## src/rtl/return_address_stack_pkg.sv

```systemverilog
// Shared constants for the fetch-stage return-address predictor.
// XLEN is the machine address width, shared with the program counter.
package return_address_stack_pkg;
  localparam int XLEN = 32;
endpackage

```

## src/rtl/return_address_stack_pointer.sv

```systemverilog
// ras_pointer: owns the circular top pointer, the occupancy count,
// and the registered overflow/underflow pulses of the return-address stack.
module ras_pointer #(
  parameter int DEPTH = 8,
  parameter int PW    = $clog2(DEPTH),
  parameter int CW    = $clog2(DEPTH + 1)
) (
  input  logic          clk,
  input  logic          reset,
  input  logic          flush,
  input  logic          push,
  input  logic          pop,
  output logic [PW-1:0] tp,
  output logic [CW-1:0] count,
  output logic          empty,
  output logic          full,
  output logic          overflow,
  output logic          underflow
);

  assign empty = (count == '0);
  assign full  = (count == CW'(DEPTH));

  // DEPTH is a power of two, so plain PW-bit arithmetic gives the wrap.
  always_ff @(posedge clk) begin
    if (reset || flush) begin
      tp        <= '0;
      count     <= '0;
      overflow  <= 1'b0;
      underflow <= 1'b0;
    end else begin
      overflow  <= 1'b0;
      underflow <= 1'b0;
      if (push && pop && !empty) begin
        // Replace-in-place: the top entry is overwritten by the top level.
      end else if (push) begin
        tp <= tp + 1'b1;
        if (full) overflow <= 1'b1;
        else      count    <= count + 1'b1;
      end else if (pop) begin
        if (empty) begin
          underflow <= 1'b1;
        end else begin
          tp    <= tp - 1'b1;
          count <= count - 1'b1;
        end
      end
    end
  end

endmodule

```

## src/rtl/return_address_stack.sv

```systemverilog
// Fixed-depth circular LIFO of return addresses: push on call, pop on return.
// No handshake: push/pop are accepted every cycle; overflow drops the oldest entry.
module return_address_stack
  import return_address_stack_pkg::*;
#(
  parameter int DEPTH = 8,
  parameter int WIDTH = XLEN
) (
  input  logic                       clk,
  input  logic                       reset,
  input  logic                       flush,
  input  logic                       push,
  input  logic [WIDTH-1:0]           push_addr,
  input  logic                       pop,
  output logic [WIDTH-1:0]           top,
  output logic                       empty,
  output logic                       full,
  output logic [$clog2(DEPTH+1)-1:0] count,
  output logic                       overflow,
  output logic                       underflow
);

  localparam int PW = $clog2(DEPTH);

  logic [WIDTH-1:0] mem [DEPTH];
  logic [PW-1:0]    tp;
  logic [PW-1:0]    wr_addr;
  logic             wr_en;

  ras_pointer #(.DEPTH(DEPTH)) u_ptr (
    .clk       (clk),
    .reset     (reset),
    .flush     (flush),
    .push      (push),
    .pop       (pop),
    .tp        (tp),
    .count     (count),
    .empty     (empty),
    .full      (full),
    .overflow  (overflow),
    .underflow (underflow)
  );

  // Push+pop on a non-empty stack rewrites the current top; otherwise a push
  // lands one slot above it (an empty push+pop behaves as a plain push).
  assign wr_en   = push && !reset && !flush;
  assign wr_addr = (pop && !empty) ? tp : tp + 1'b1;

  always_ff @(posedge clk) begin
    if (wr_en) mem[wr_addr] <= push_addr;
  end

  assign top = empty ? '0 : mem[tp];

endmodule
```

## config.mk

```make
export PLATFORM = ihp-sg13g2
export DESIGN_NAME = return_address_stack
export DESIGN_NICKNAME = d
export VERILOG_FILES = /design/src/rtl/return_address_stack_pkg.sv /design/src/rtl/return_address_stack_pointer.sv /design/src/rtl/return_address_stack.sv
export SDC_FILE = /design/constraint.sdc
export NUM_CORES = 1
export LEC_CHECK = 0
export BUFFER_PORTS_ARGS = -buffer_cell sg13g2_buf_2
export CAP_MARGIN = 25
export CELL_PAD_IN_SITES_DETAIL_PLACEMENT = 1
export CELL_PAD_IN_SITES_GLOBAL_PLACEMENT = 1
export CORE_MARGIN = 25
export CORE_UTILIZATION = 40
export CTS_CLUSTER_SIZE = 5
export DETAILED_ROUTE_END_ITERATION = 10
export PLACE_DENSITY_LB_ADDON = 0.08
export SLEW_MARGIN = 10
export SYNTH_ARGS = -nofsm -noshare
export SYNTH_HDL_FRONTEND = slang
export SYNTH_SLANG_ARGS = --single-unit
```

## constraint.sdc

```tcl
create_clock -name clk -period 2.2 [get_ports clk]
set_input_delay 0.44 -clock clk [delete_from_list [all_inputs] [get_ports clk]]
set_output_delay 0.44 -clock clk [all_outputs]
set_load 0.01 [all_outputs]
```

Word-level counts from Yosys, hierarchy flattened
Memory sizes are Yosys's and may differ from the RTL's. A register that Yosys moved wholly into a read port is not among the register bits.
Index checks and enable logic that the tools add are counted.
{"block": "totals", "in_bits": 37, "ramBits": 256, "mem_count": 1, "regBits": 9, "out_inout_bits": 40, "elab_cells": 45}
{"memory": "mem", "depth": 8, "width": 32, "rd": 1, "rd_ports_with_merged_regs": 1, "wr": 1, "line": "return_address_stack.sv:25", "rtl": "logic [WIDTH-1:0] mem [DEPTH];"}
{"block": "classes", "reduce_logical": 15, "n_eq_ne": 3, "bitwise_logic": 3, "n_addsub": 4, "mux": 15}
{"cell": "2-to-1 mux 32 bit", "count": 1}
{"cell": "2-to-1 mux 3 bit", "count": 6}
{"cell": "2-to-1 mux 4 bit", "count": 4}
{"cell": "logical AND 1 bit", "count": 5}
{"cell": "adder 4 x 1 -> 4 bit, second input constant", "count": 1}
{"cell": "equality test 4 bit, second input constant", "count": 1}
{"cell": "logical NOT 4 bit", "count": 1}
{"cell": "2-to-1 mux 1 bit", "count": 4}
{"cell": "!= test 2 bit, second input constant", "count": 2}
{"cell": "AND reduction 4 bit", "count": 1}
{"cell": "OR reduction 4 bit", "count": 1}
{"cell": "subtractor 4 x 1 -> 4 bit, second input constant", "count": 1}
{"cell": "adder 3 x 1 -> 3 bit, second input constant", "count": 1}
{"cell": "logical NOT 1 bit", "count": 3}
{"cell": "inverter 1 bit", "count": 3}
{"cell": "AND reduction 3 bit", "count": 1}
{"cell": "OR reduction 3 bit", "count": 1}
{"cell": "subtractor 3 x 1 -> 3 bit, second input constant", "count": 1}
{"cell": "nonzero test 2 bit", "count": 1}
{"cell": "logical OR 1 bit", "count": 1}

Depth between registers and ports, before layout
Gate-level depths: netlist of the first run.
{"block": "logic_depth", "ltp_word": 7, "depth_mapped": 10, "ltp_nobuf": 6}

Hierarchy
Synthesis of the first run repeated with hierarchy kept, for this count alone.
{"block": "unflattened", "hier_cells": 859, "area_unflattened_um2": 22652.8}
{"mod": "return_address_stack", "cells_each": 787, "seq_area_each_um2": 12541.1, "n_inst": 1, "area_each_um2": 21566.0}
{"mod": "ras_pointer", "cells_each": 72, "seq_area_each_um2": 440.9, "n_inst": 1, "area_each_um2": 1086.8}

Worst setup path before layout of the first run
No wires, ideal clock.
{"block": "synth_timing", "path_kind": "flip-flop to output port", "from": "register with a tool-made name", "to": "output port top[13]", "stages_incl_launch_ff": 6, "t_arrival_ps": 1190, "t_required_ps": 1760, "path_buffers": 2, "slack_ps": 570, "path_cell_list": "dfrbpq_1 buf_1 buf_1 mux4_1 nand2b_1 a21oi_1"}
{"element": "to (decl)", "line": "return_address_stack.sv:15", "rtl": "output logic [WIDTH-1:0] top,"}

Worst setup path in the final report of the first run
{"block": "layout_timing", "from": "register u_ptr.count[2]", "to": "output port top[11]"}
{"block": "layout_between", "elab_chain_cells": 2}
{"element": "from (decl)", "line": "return_address_stack_pointer.sv:14", "rtl": "output logic [CW-1:0] count,"}
{"element": "from (signal assigned)", "line": "return_address_stack_pointer.sv:39", "rtl": "else count <= count + 1'b1;"}
{"element": "from (signal assigned)", "line": "return_address_stack_pointer.sv:45", "rtl": "count <= count - 1'b1;"}
{"element": "logical NOT 4 bit", "line": "return_address_stack_pointer.sv:21", "rtl": "assign empty = (count == '0);"}
{"element": "2-to-1 mux 32 bit", "line": "return_address_stack.sv:53", "rtl": "assign top = empty ? '0 : mem[tp];"}
No other way between the ends.

==> metrics, run 1 <==
max-fanout violation count=0; reg-to-reg endpoint=mem[2][11]; Yosys Warn Count=1; CTS max path bufs=3; fmax=0.508 GHz; reg-to-reg startpoint=u_ptr.count[2]; Fin. Hold Viols=0; Tmin final=1.97 ns; drt drc=0; Tap Count=0; Mapped Area=26500 sq um; final setup fails=0; first-pass GRT wire length=91.2 mm; die area=94400 sq um; status=finished, final reports clean; CTS H-tree depth=3; Crit Path Max Fanout=8; Worst Reg-to-Reg Cells=9; Diodes inserted=0; most frequent cells in the layout=tiehi (268), dfrbpq_1 (267), mux2_1 (193); critical path data arrival time=1.53 ns; dpl hpwl=45.3 mm; Cell Rows=67; CP required=1.76 ns; PD cells=450 nW/um^2; sequential-to-total area share from yosys stat=49.6%; CTS root buf=buf_8; share of cells above drive strength 1=11.3%; Initial Util=40.8%; Worst setup endpoint=top[11]; #FFs+latches synth=268; DR WL/cell=32.7 um; Synth Flop Type=dfrbpq_1; final setup skew=0.0100 ns; clk sinks=268; Via density=6.11; NumNets Final=1849; total wire length=59.3 mm; reg-to-reg setup timing slack=0.35 ns; Synth cell types=28; Crit Path Class=flop to output port; Final ANT Viol Nets=0; Syn Area/Cell=19.9 sq um; smallest setup slack after layout=0.233 ns; cts bufs inserted=63; hold path cells=2; max-slew violations=0; largest net degree at the start of global routing=9; CP Capture Type=output port; Overflow after GRT=0; PortBufs=76; Iteration-0 DRC Markers=559; MaxCap Viol Count=0; Die Y=307 um; Vias=11100; Pre-Repair DR Iteration Count=4; IO Pins=77; Worst Tran Pin Value=0.346 ns; unrepaired setup endpoints after global routing=false; commonest non-fill, non-tap cell in the layout=tiehi; Total GRT Usage=8.33%; crit share post-route=89.4%; number of global-route vias before repair=12300; Clock Latency Late Sink=0.35 ns; worst hold path type=primary input to flop; Setup WS pre-CTS=0.234 ns; Layout area overhead=22.0%; die width=307 um; gp weighted congestion=0.484; Setup crit start kind=flop; cts hold-fix bufs=0; Core ar.=64900 sq um; Fin Setup TNS=0 ns; Static Leak=2090 nW; Gate Count Post-Synth=1332; CTS tree=built; CTS-repair resized insts=0; worst vdd ir=9250 uV; total power draw=0.0145 W; CP Launch Point=u_ptr.count[2]; Worst-path clk slew=0.02 ns; relative max-transition margin=86.2%; setup bufs post-CTS=0; antenna violations before repair=0
==> metal layers <==
layer / track usage (%) / routed length (um) / up-vias
Metal5: 0 / 0 / -
Metal4: 0.118 / 869 / 0
Metal3: 14.1 / 27600 / 109
Metal2: 19.7 / 30800 / 5162
Metal1: - / - / 5815
==> metrics by stage <==
step,cell area [sq um],instances,hold slack (ns),utilization [%]
floorplan,28400,1599,0.299,-
global placement,29500,1747,0.308,45.5
detailed placement,29500,1747,0.309,45.5
CTS,32300,1813,0.268,49.7
global route,32300,1813,0.258,49.8
finish,32300,1813,0.310,49.8
==> area by class of cell <==
class / count / area [sq um]
multi-input combinational: 897 / 11900
clock buffer: 65 / 2750
sequential: 268 / 13100
fill: 4124 / 32600
inverter: 4 / 21.8
clock inverter: 1 / 7.26
tie: 268 / 1950
timing repair buffer: 310 / 2580
==> synthesized netlist by cell type, types with 15 or more instances <==
master    number  area, sq um
buf_1        136          987
a21oi_1       34          308
nand4_1      128         1390
o21ai_1       66          599
buf_8         15          354
nor3_1        70          635
nand2b_1      65          590
dfrbpq_1     268        13100
nand3_1       70          635
mux2_1       193         3500
nand2_1      100          726
mux4_1        64         2440
and2_1        69          626
==> kinds of logic (layout without fill, tap and decap cells) <==
logic type / count (synthesis) / count (layout) / synth area share [%]
buffers and inverters: 166 / 380 / 5.53
AOI/OAI and AO/OA: 105 / 105 / 3.63
other: 1 / 268 / 0.0274
xor gates and xnor gates: 6 / 6 / 0.329
muxes: 257 / 257 / 22.4
and+or+nand+nor: 529 / 529 / 18.4
DFF: 268 / 268 / 49.6
==> report_power, final <==
part | internal, W | switching (W)
sequential | 0.00738 | 0.000249
combinational | 0.000642 | 0.000529
clock | 0.00396 | 0.00176
total | 0.0120 | 0.00254
==> worst min-delay path by stage <==
| stage | start | endpoint | slack, ns |
|---|---|---|---|
| 2_1_floorplan | mem[1][0] | mem[1][0] | 0.30 |
| 3_3_place_gp | mem[3][6] | mem[3][6] | 0.31 |
| 3_5_place_dp | mem[1][21] | mem[1][21] | 0.31 |
| 4_1_cts | push_addr[15] | mem[5][15] | 0.27 |
| 5_1_grt | push_addr[1] | mem[5][1] | 0.26 |
| 6_report | pop | u_ptr.overflow | 0.31 |
==> worst max-delay path, cell delays in order, from the launching register on <==
cell,delay (ns)
dfrbpq_1,0.23
or4_1,0.31
inv_1,0.08
buf_2,0.16
buf_2,0.18
a21oi_1,0.09
buf_2,0.12
==> registers in the layout (all words and copies together) (netlist names), named ones only <==
signal and cells:
mem 256, u_ptr.count 4, u_ptr.tp 3, u_ptr.underflow 1, u_ptr.overflow 1
(Power assumes the default switching activity.)
==> run 2, diff against run 1 <==
- CELL_PAD_IN_SITES_DETAIL_PLACEMENT: 1 -> unset
- CELL_PAD_IN_SITES_GLOBAL_PLACEMENT: 1 -> unset
==> run 2 against run 1 <==
Clock-buffer cell count unchanged. Worst setup slack got worse by 0.035 ns. Sequential share of layout area is 0.057 points higher. Largest cell class unchanged. Critical endpoint is now top[18].
==> metrics, run 2 (synthesis results as in run 1) <==
NumNets Final=1841 (was 1849); PortBufs=76 (unchanged); biggest regs=mem (256), u_ptr.count (4), u_ptr.tp (3) (unchanged); Core ar.=64900 sq um (unchanged); multi-input logic area=11900 sq um (unchanged); fmax=0.500 GHz (was 0.508 GHz); PD cells=449 nW/um^2 (was 450 nW/um^2); Clock Latency Late Sink=0.34 ns (was 0.35 ns); Final ANT Viol Nets=0 (unchanged); Total GRT Usage=7.72% (was 8.33%); share of cells above drive strength 1=10.9% (was 11.3%); Iteration-0 DRC Markers=449 (was 559); Vias=10800 (was 11100); DR WL/cell=30.6 um (was 32.7 um); status=finished, final reports clean (unchanged); Fin. Hold Viols=0 (unchanged); Initial Util=40.8% (unchanged); cts bufs inserted=63 (unchanged); number of global-route vias before repair=11800 (was 12300); max-slew violations=0 (unchanged); max reg flops=256 (unchanged); MaxCap Viol Count=0 (unchanged); CTS root buf=buf_8 (unchanged); Tmin final=2.00 ns (was 1.97 ns); Setup crit start kind=flop (unchanged); antenna violations before repair=0 (unchanged); die width=307 um (unchanged); Pre-Repair DR Iteration Count=4 (unchanged); Diodes inserted=0 (unchanged); critical-path cell list=buf_4, buf_2, mux4_1, nand2_1, a21oi_1, buf_2 (was or4_1, inv_1, buf_2, buf_2, a21oi_1, buf_2); unrepaired setup endpoints after global routing=false (unchanged); first-pass GRT wire length=84.6 mm (was 91.2 mm); total wire length=55.1 mm (was 59.3 mm); max-fanout violation count=0 (unchanged); CTS H-tree depth=3 (unchanged); Crit path max-delay family=buffers and inverters (unchanged); IO Pins=77 (unchanged); largest net degree at the start of global routing=9 (unchanged); clk sinks=268 (unchanged); CP max stage cell=mux4_1 (was or4_1); Static Leak=2240 nW (was 2090 nW); Fillers=3660 (was 4124); Worst Tran Pin Value=0.480 ns (was 0.346 ns); die area=94400 sq um (unchanged); most frequent cells in the layout=tiehi (268), dfrbpq_1 (267), mux2_1 (193) (unchanged); gp weighted congestion=0.497 (was 0.484); Crit Path Max Fanout=8 (unchanged); worst hold path type=primary input to flop (unchanged); Worst-path clk slew=0.02 ns (about the same); critical path data arrival time=1.56 ns (was 1.53 ns); relative max-transition margin=80.9% (was 86.2%); drt drc=0 (unchanged); Final Cell Area=32300 sq um (about the same); CP Capture Type=output port (unchanged); CP required=1.76 ns (about the same); final setup skew=0.0112 ns (was 0.0100 ns); Layout area overhead=21.9% (was 22.0%); Die Y=307 um (unchanged); Via density=6.00 (was 6.11); register area=13100 sq um (unchanged); Biggest register=mem (unchanged); CTS tree=built (unchanged); CTS max path bufs=3 (unchanged); CTS-repair resized insts=2 (was 0); Hold WS=0.297 ns (was 0.310 ns); CP bufs+invs=3 (was 4); Cell Rows=67 (unchanged); commonest non-fill, non-tap cell in the layout=tiehi (unchanged); CP dominant cell by count=buf_2 (unchanged); final setup fails=0 (unchanged); dpl hpwl=41.6 mm (was 45.3 mm); worst vdd ir=5590 uV (was 9250 uV); final core utilization=49.7% (was 49.8%); cts hold-fix bufs=0 (unchanged); CP max stage delay=0.29 ns (was 0.31 ns); setup bufs post-CTS=0 (unchanged); crit share post-route=91.0% (was 89.4%); Crit Path Class=flop to output port (unchanged); Fin Setup TNS=0 ns (unchanged); placed cell area=29500 sq um (about the same); Overflow after GRT=0 (unchanged); Tap Count=0 (unchanged)
run 2: cell count changes in the layout (fill, tap and decap cells not counted):
cell,change
buf_1,+1
buf_2,-14
buf_4,+5
inv_1,-1
inv_2,+1
run 2: metrics by stage:
| step | worst slack [ns] | power (W) | instances |
|---|---|---|---|
| 6_report | 0.198 | 0.0145 | 1805 |
| 5_1_grt | 0.0186 | 0.0150 | 1805 |
| 4_1_cts | 0.00607 | 0.0146 | 1805 |
| 2_1_floorplan | 0.570 | 0.00848 | 1599 |
| 3_5_place_dp | 0.289 | 0.00884 | 1739 |
| 3_3_place_gp | 0.324 | 0.00883 | 1739 |
run 2: routing by layer:
layer   part of all wire (%)  wire, um  vias up  GRT usage (%)
Metal2                    50     27300     4907           17.1
Metal5                 0.013         7        -              0
Metal1                     -         -     5801              -
Metal4                  0.98       543        2         0.0454
Metal3                    49     27300      124           14.0
run 2: worst paths after layout:
kind                                startpoint             end  slack, ns  depth (start not counted)
worst max-delay path                      flop         top[18]       0.20                          6
worst min-delay path                       pop  u_ptr.overflow       0.30                          2
worst max register to register  u_ptr.count[2]      mem[5][23]       0.42                          7
worst min register to register      mem[4][13]      mem[4][13]       0.31                          1
run 2: report_power, final:
part	internal, W	switching (W)
Sequential	0.00739	0.000242
Combinational	0.000643	0.000520
Clock	0.00396	0.00174
run 2: worst register-to-register path, stage delays in order (launching register included):
cell and delay, ns:
dfrbpq_1 0.23, or4_1 0.32, nand2_2 0.13, xnor2_1 0.23, nor3_2 0.17, buf_4 0.20, buf_2 0.20, mux2_1 0.19
run 2: cell type report:
class	count	area share, %
clock inverters	1	0.0225
flip-flops and latches	268	40.7
clock buffers	65	8.53
tie cells	268	6.03
repair buffers	302	7.84
multi-input cells	897	36.8
inverters	4	0.0731
==> run 3, diff against run 2 <==
- ABC_CLOCK_PERIOD_IN_PS: unset -> 2200
- REMOVE_ABC_BUFFERS: unset -> 1
==> run 3 against run 2 <==
Critical path depth shrank 1. Non-clock buffer count rose by 5. Largest cell class unchanged. Worst hold slack lost 0.0084 ns. Highest routed layer is now Metal4.
==> metrics, run 3 (synthesis results as in run 1) <==
CTS root buf=buf_8 (unchanged); Diodes inserted=0 (unchanged); Metal2 Wirelength=28.4 mm (was 27.3 mm); setup bufs post-CTS=0 (unchanged); total wire length=55.9 mm (was 55.1 mm); Crit Path Max Fanout=8 (unchanged); die area=94400 sq um (unchanged); drt drc=0 (unchanged); critical path data arrival time=1.56 ns (about the same); Worst-path clk slew=0.02 ns (about the same); Static Leak=2240 nW (about the same); Vias=11100 (was 10800); share of cells above drive strength 1=10.5% (was 10.9%); Core ar.=64900 sq um (unchanged); max-slew violations=0 (unchanged); fmax=0.501 GHz (was 0.500 GHz); cts bufs inserted=63 (unchanged); Hold WS=0.289 ns (was 0.297 ns); first-pass GRT wire length=85.2 mm (was 84.6 mm); Tmin final=2.00 ns (about the same); Final ANT Viol Nets=0 (unchanged); gp weighted congestion=0.479 (was 0.497); crit share post-route=90.8% (was 91.0%); cts hold-fix bufs=0 (unchanged); relative max-transition margin=84.5% (was 80.9%); Via density=6.14 (was 6.00); DR WL/cell=30.9 um (was 30.6 um); CP Capture Type=output port (unchanged); max-fanout violation count=0 (unchanged); CTS-repair resized insts=0 (was 2); Fin. Hold Viols=0 (unchanged); dpl cells=1744 (was 1739); CP max stage cell=or4_1 (was mux4_1); biggest regs=mem (256), u_ptr.count (4), u_ptr.tp (3) (unchanged); antenna violations before repair=0 (unchanged); Overflow after GRT=0 (unchanged); max reg flops=256 (unchanged); Crit Path Class=flop to output port (unchanged); Flop pwr share=52.6% (about the same); number of global-route vias before repair=11900 (was 11800); Tap Count=0 (unchanged); IO Pins=77 (unchanged); NumNets Final=1846 (was 1841); sw frac=17.2% (was 17.3%); P_sw=0.00249 W (was 0.00250 W); Routed Metal3 length=26.1 mm (was 27.3 mm); Int Pwr=0.0120 W (about the same); Clk network pwr share=39.3% (was 39.4%); die width=307 um (unchanged); Pre-Repair DR Iteration Count=5 (was 4); largest net degree at the start of global routing=9 (unchanged); worst vdd ir=13600 uV (was 5590 uV); clk sinks=268 (unchanged); non-filler cells, final=1810 (was 1805); Clock Latency Late Sink=0.34 ns (about the same); Total GRT Usage=7.76% (was 7.72%); unrepaired setup endpoints after global routing=false (unchanged); final setup fails=0 (unchanged); critical-path cell list=or4_1, inv_1, buf_1, a21oi_1, buf_2 (was buf_4, buf_2, mux4_1, nand2_1, a21oi_1, buf_2); CTS max path bufs=3 (unchanged); Initial Util=40.8% (unchanged); Layout area overhead=21.9% (about the same); final setup skew=0.00810 ns (was 0.0112 ns); Biggest register=mem (unchanged); Die Y=307 um (unchanged); Worst Tran Pin Value=0.388 ns (was 0.480 ns); CP max stage delay=0.30 ns (was 0.29 ns); dpl hpwl=42.5 mm (was 41.6 mm); status=finished, final reports clean (unchanged); Iteration-0 DRC Markers=521 (was 449); Crit path max-delay family=buffers and inverters (unchanged); logic gate share of total power=8.1% (was 8.0%); CP bufs+invs=3 (unchanged); Metal4 WL post-DR=1.35 mm (was 543 um); CP required=1.76 ns (about the same); worst hold path type=primary input to flop (unchanged); MaxCap Viol Count=0 (unchanged); CTS H-tree depth=3 (unchanged); PD cells=449 nW/um^2 (about the same); Setup crit start kind=flop (unchanged); PortBufs=76 (unchanged); most frequent cells in the layout=dfrbpq_1 (268), tiehi (268), mux2_1 (193) (was tiehi (268), dfrbpq_1 (267), mux2_1 (193)); Cell Rows=67 (unchanged); CTS tree=built (unchanged)
## run 3: changes by cell type in the layout (fill, tap and decap cells not counted), sizes merged
| cell | before | now |
|---|---|---|
| buf | 367 | 372 |
## run 3: per-stage QoR
| step | setup TNS (ns) | utilization, % | cell area, sq um | setup WS (ns) | power [W] |
|---|---|---|---|---|---|
| 2_1_floorplan | -217.62 | - | 27000 | -0.920 | 0.00845 |
| 3_3_place_gp | 0 | 45.4 | 29500 | 0.325 | 0.00883 |
| 3_5_place_dp | 0 | 45.4 | 29500 | 0.246 | 0.00884 |
| 4_1_cts | 0 | 49.7 | 32300 | 0.102 | 0.0146 |
| 5_1_grt | 0 | 49.7 | 32300 | 0.00401 | 0.0149 |
| 6_report | 0 | 49.7 | 32300 | 0.203 | 0.0145 |
## run 3: worst paths after layout
path | from | end | slack [ns] | depth (start not counted)
max | u_ptr.count[2] | top[0] | 0.20 | 5
min | pop | u_ptr.overflow | 0.29 | 2
max reg2reg | u_ptr.count[2] | mem[6][1] | 0.35 | 9
min reg2reg | mem[1][14] | mem[1][14] | 0.31 | 1
## run 3: power by group through the flow
stage               registers, W  clock network [W]  logic [W]
detailed placement       0.00767                  0    0.00117
global placement         0.00767                  0    0.00116
finish                   0.00762            0.00569    0.00117
CTS                      0.00763            0.00575    0.00118
floorplan                0.00761                  0   0.000840
global route             0.00767            0.00596    0.00130
## run 3: per-layer routing
metal   global-route usage, %  share of wire, %  up-vias
Metal5                      0                 0        -
Metal3                   13.3                47      225
Metal1                      -                 -     5810
Metal4                  0.132               2.4        0
Metal2                   18.1                51     5075
## run 3: worst reg2reg max path: cells and delay by family (launching register included)
kind,cells,stage delay [ns]
AOI/OAI and AO/OA,1,0.10
buffers and inverters,4,0.77
DFF,1,0.22
and+or+nand+nor,4,0.63
## run 3: final cells by class
cell class,instances,area [sq um]
clock buffer,65,2750
clock inverter,1,7.26
fill,3649,32700
inverter,4,21.8
multi-input combinational,897,11900
sequential,268,13100
tie,268,1950
timing repair buffer,307,2530
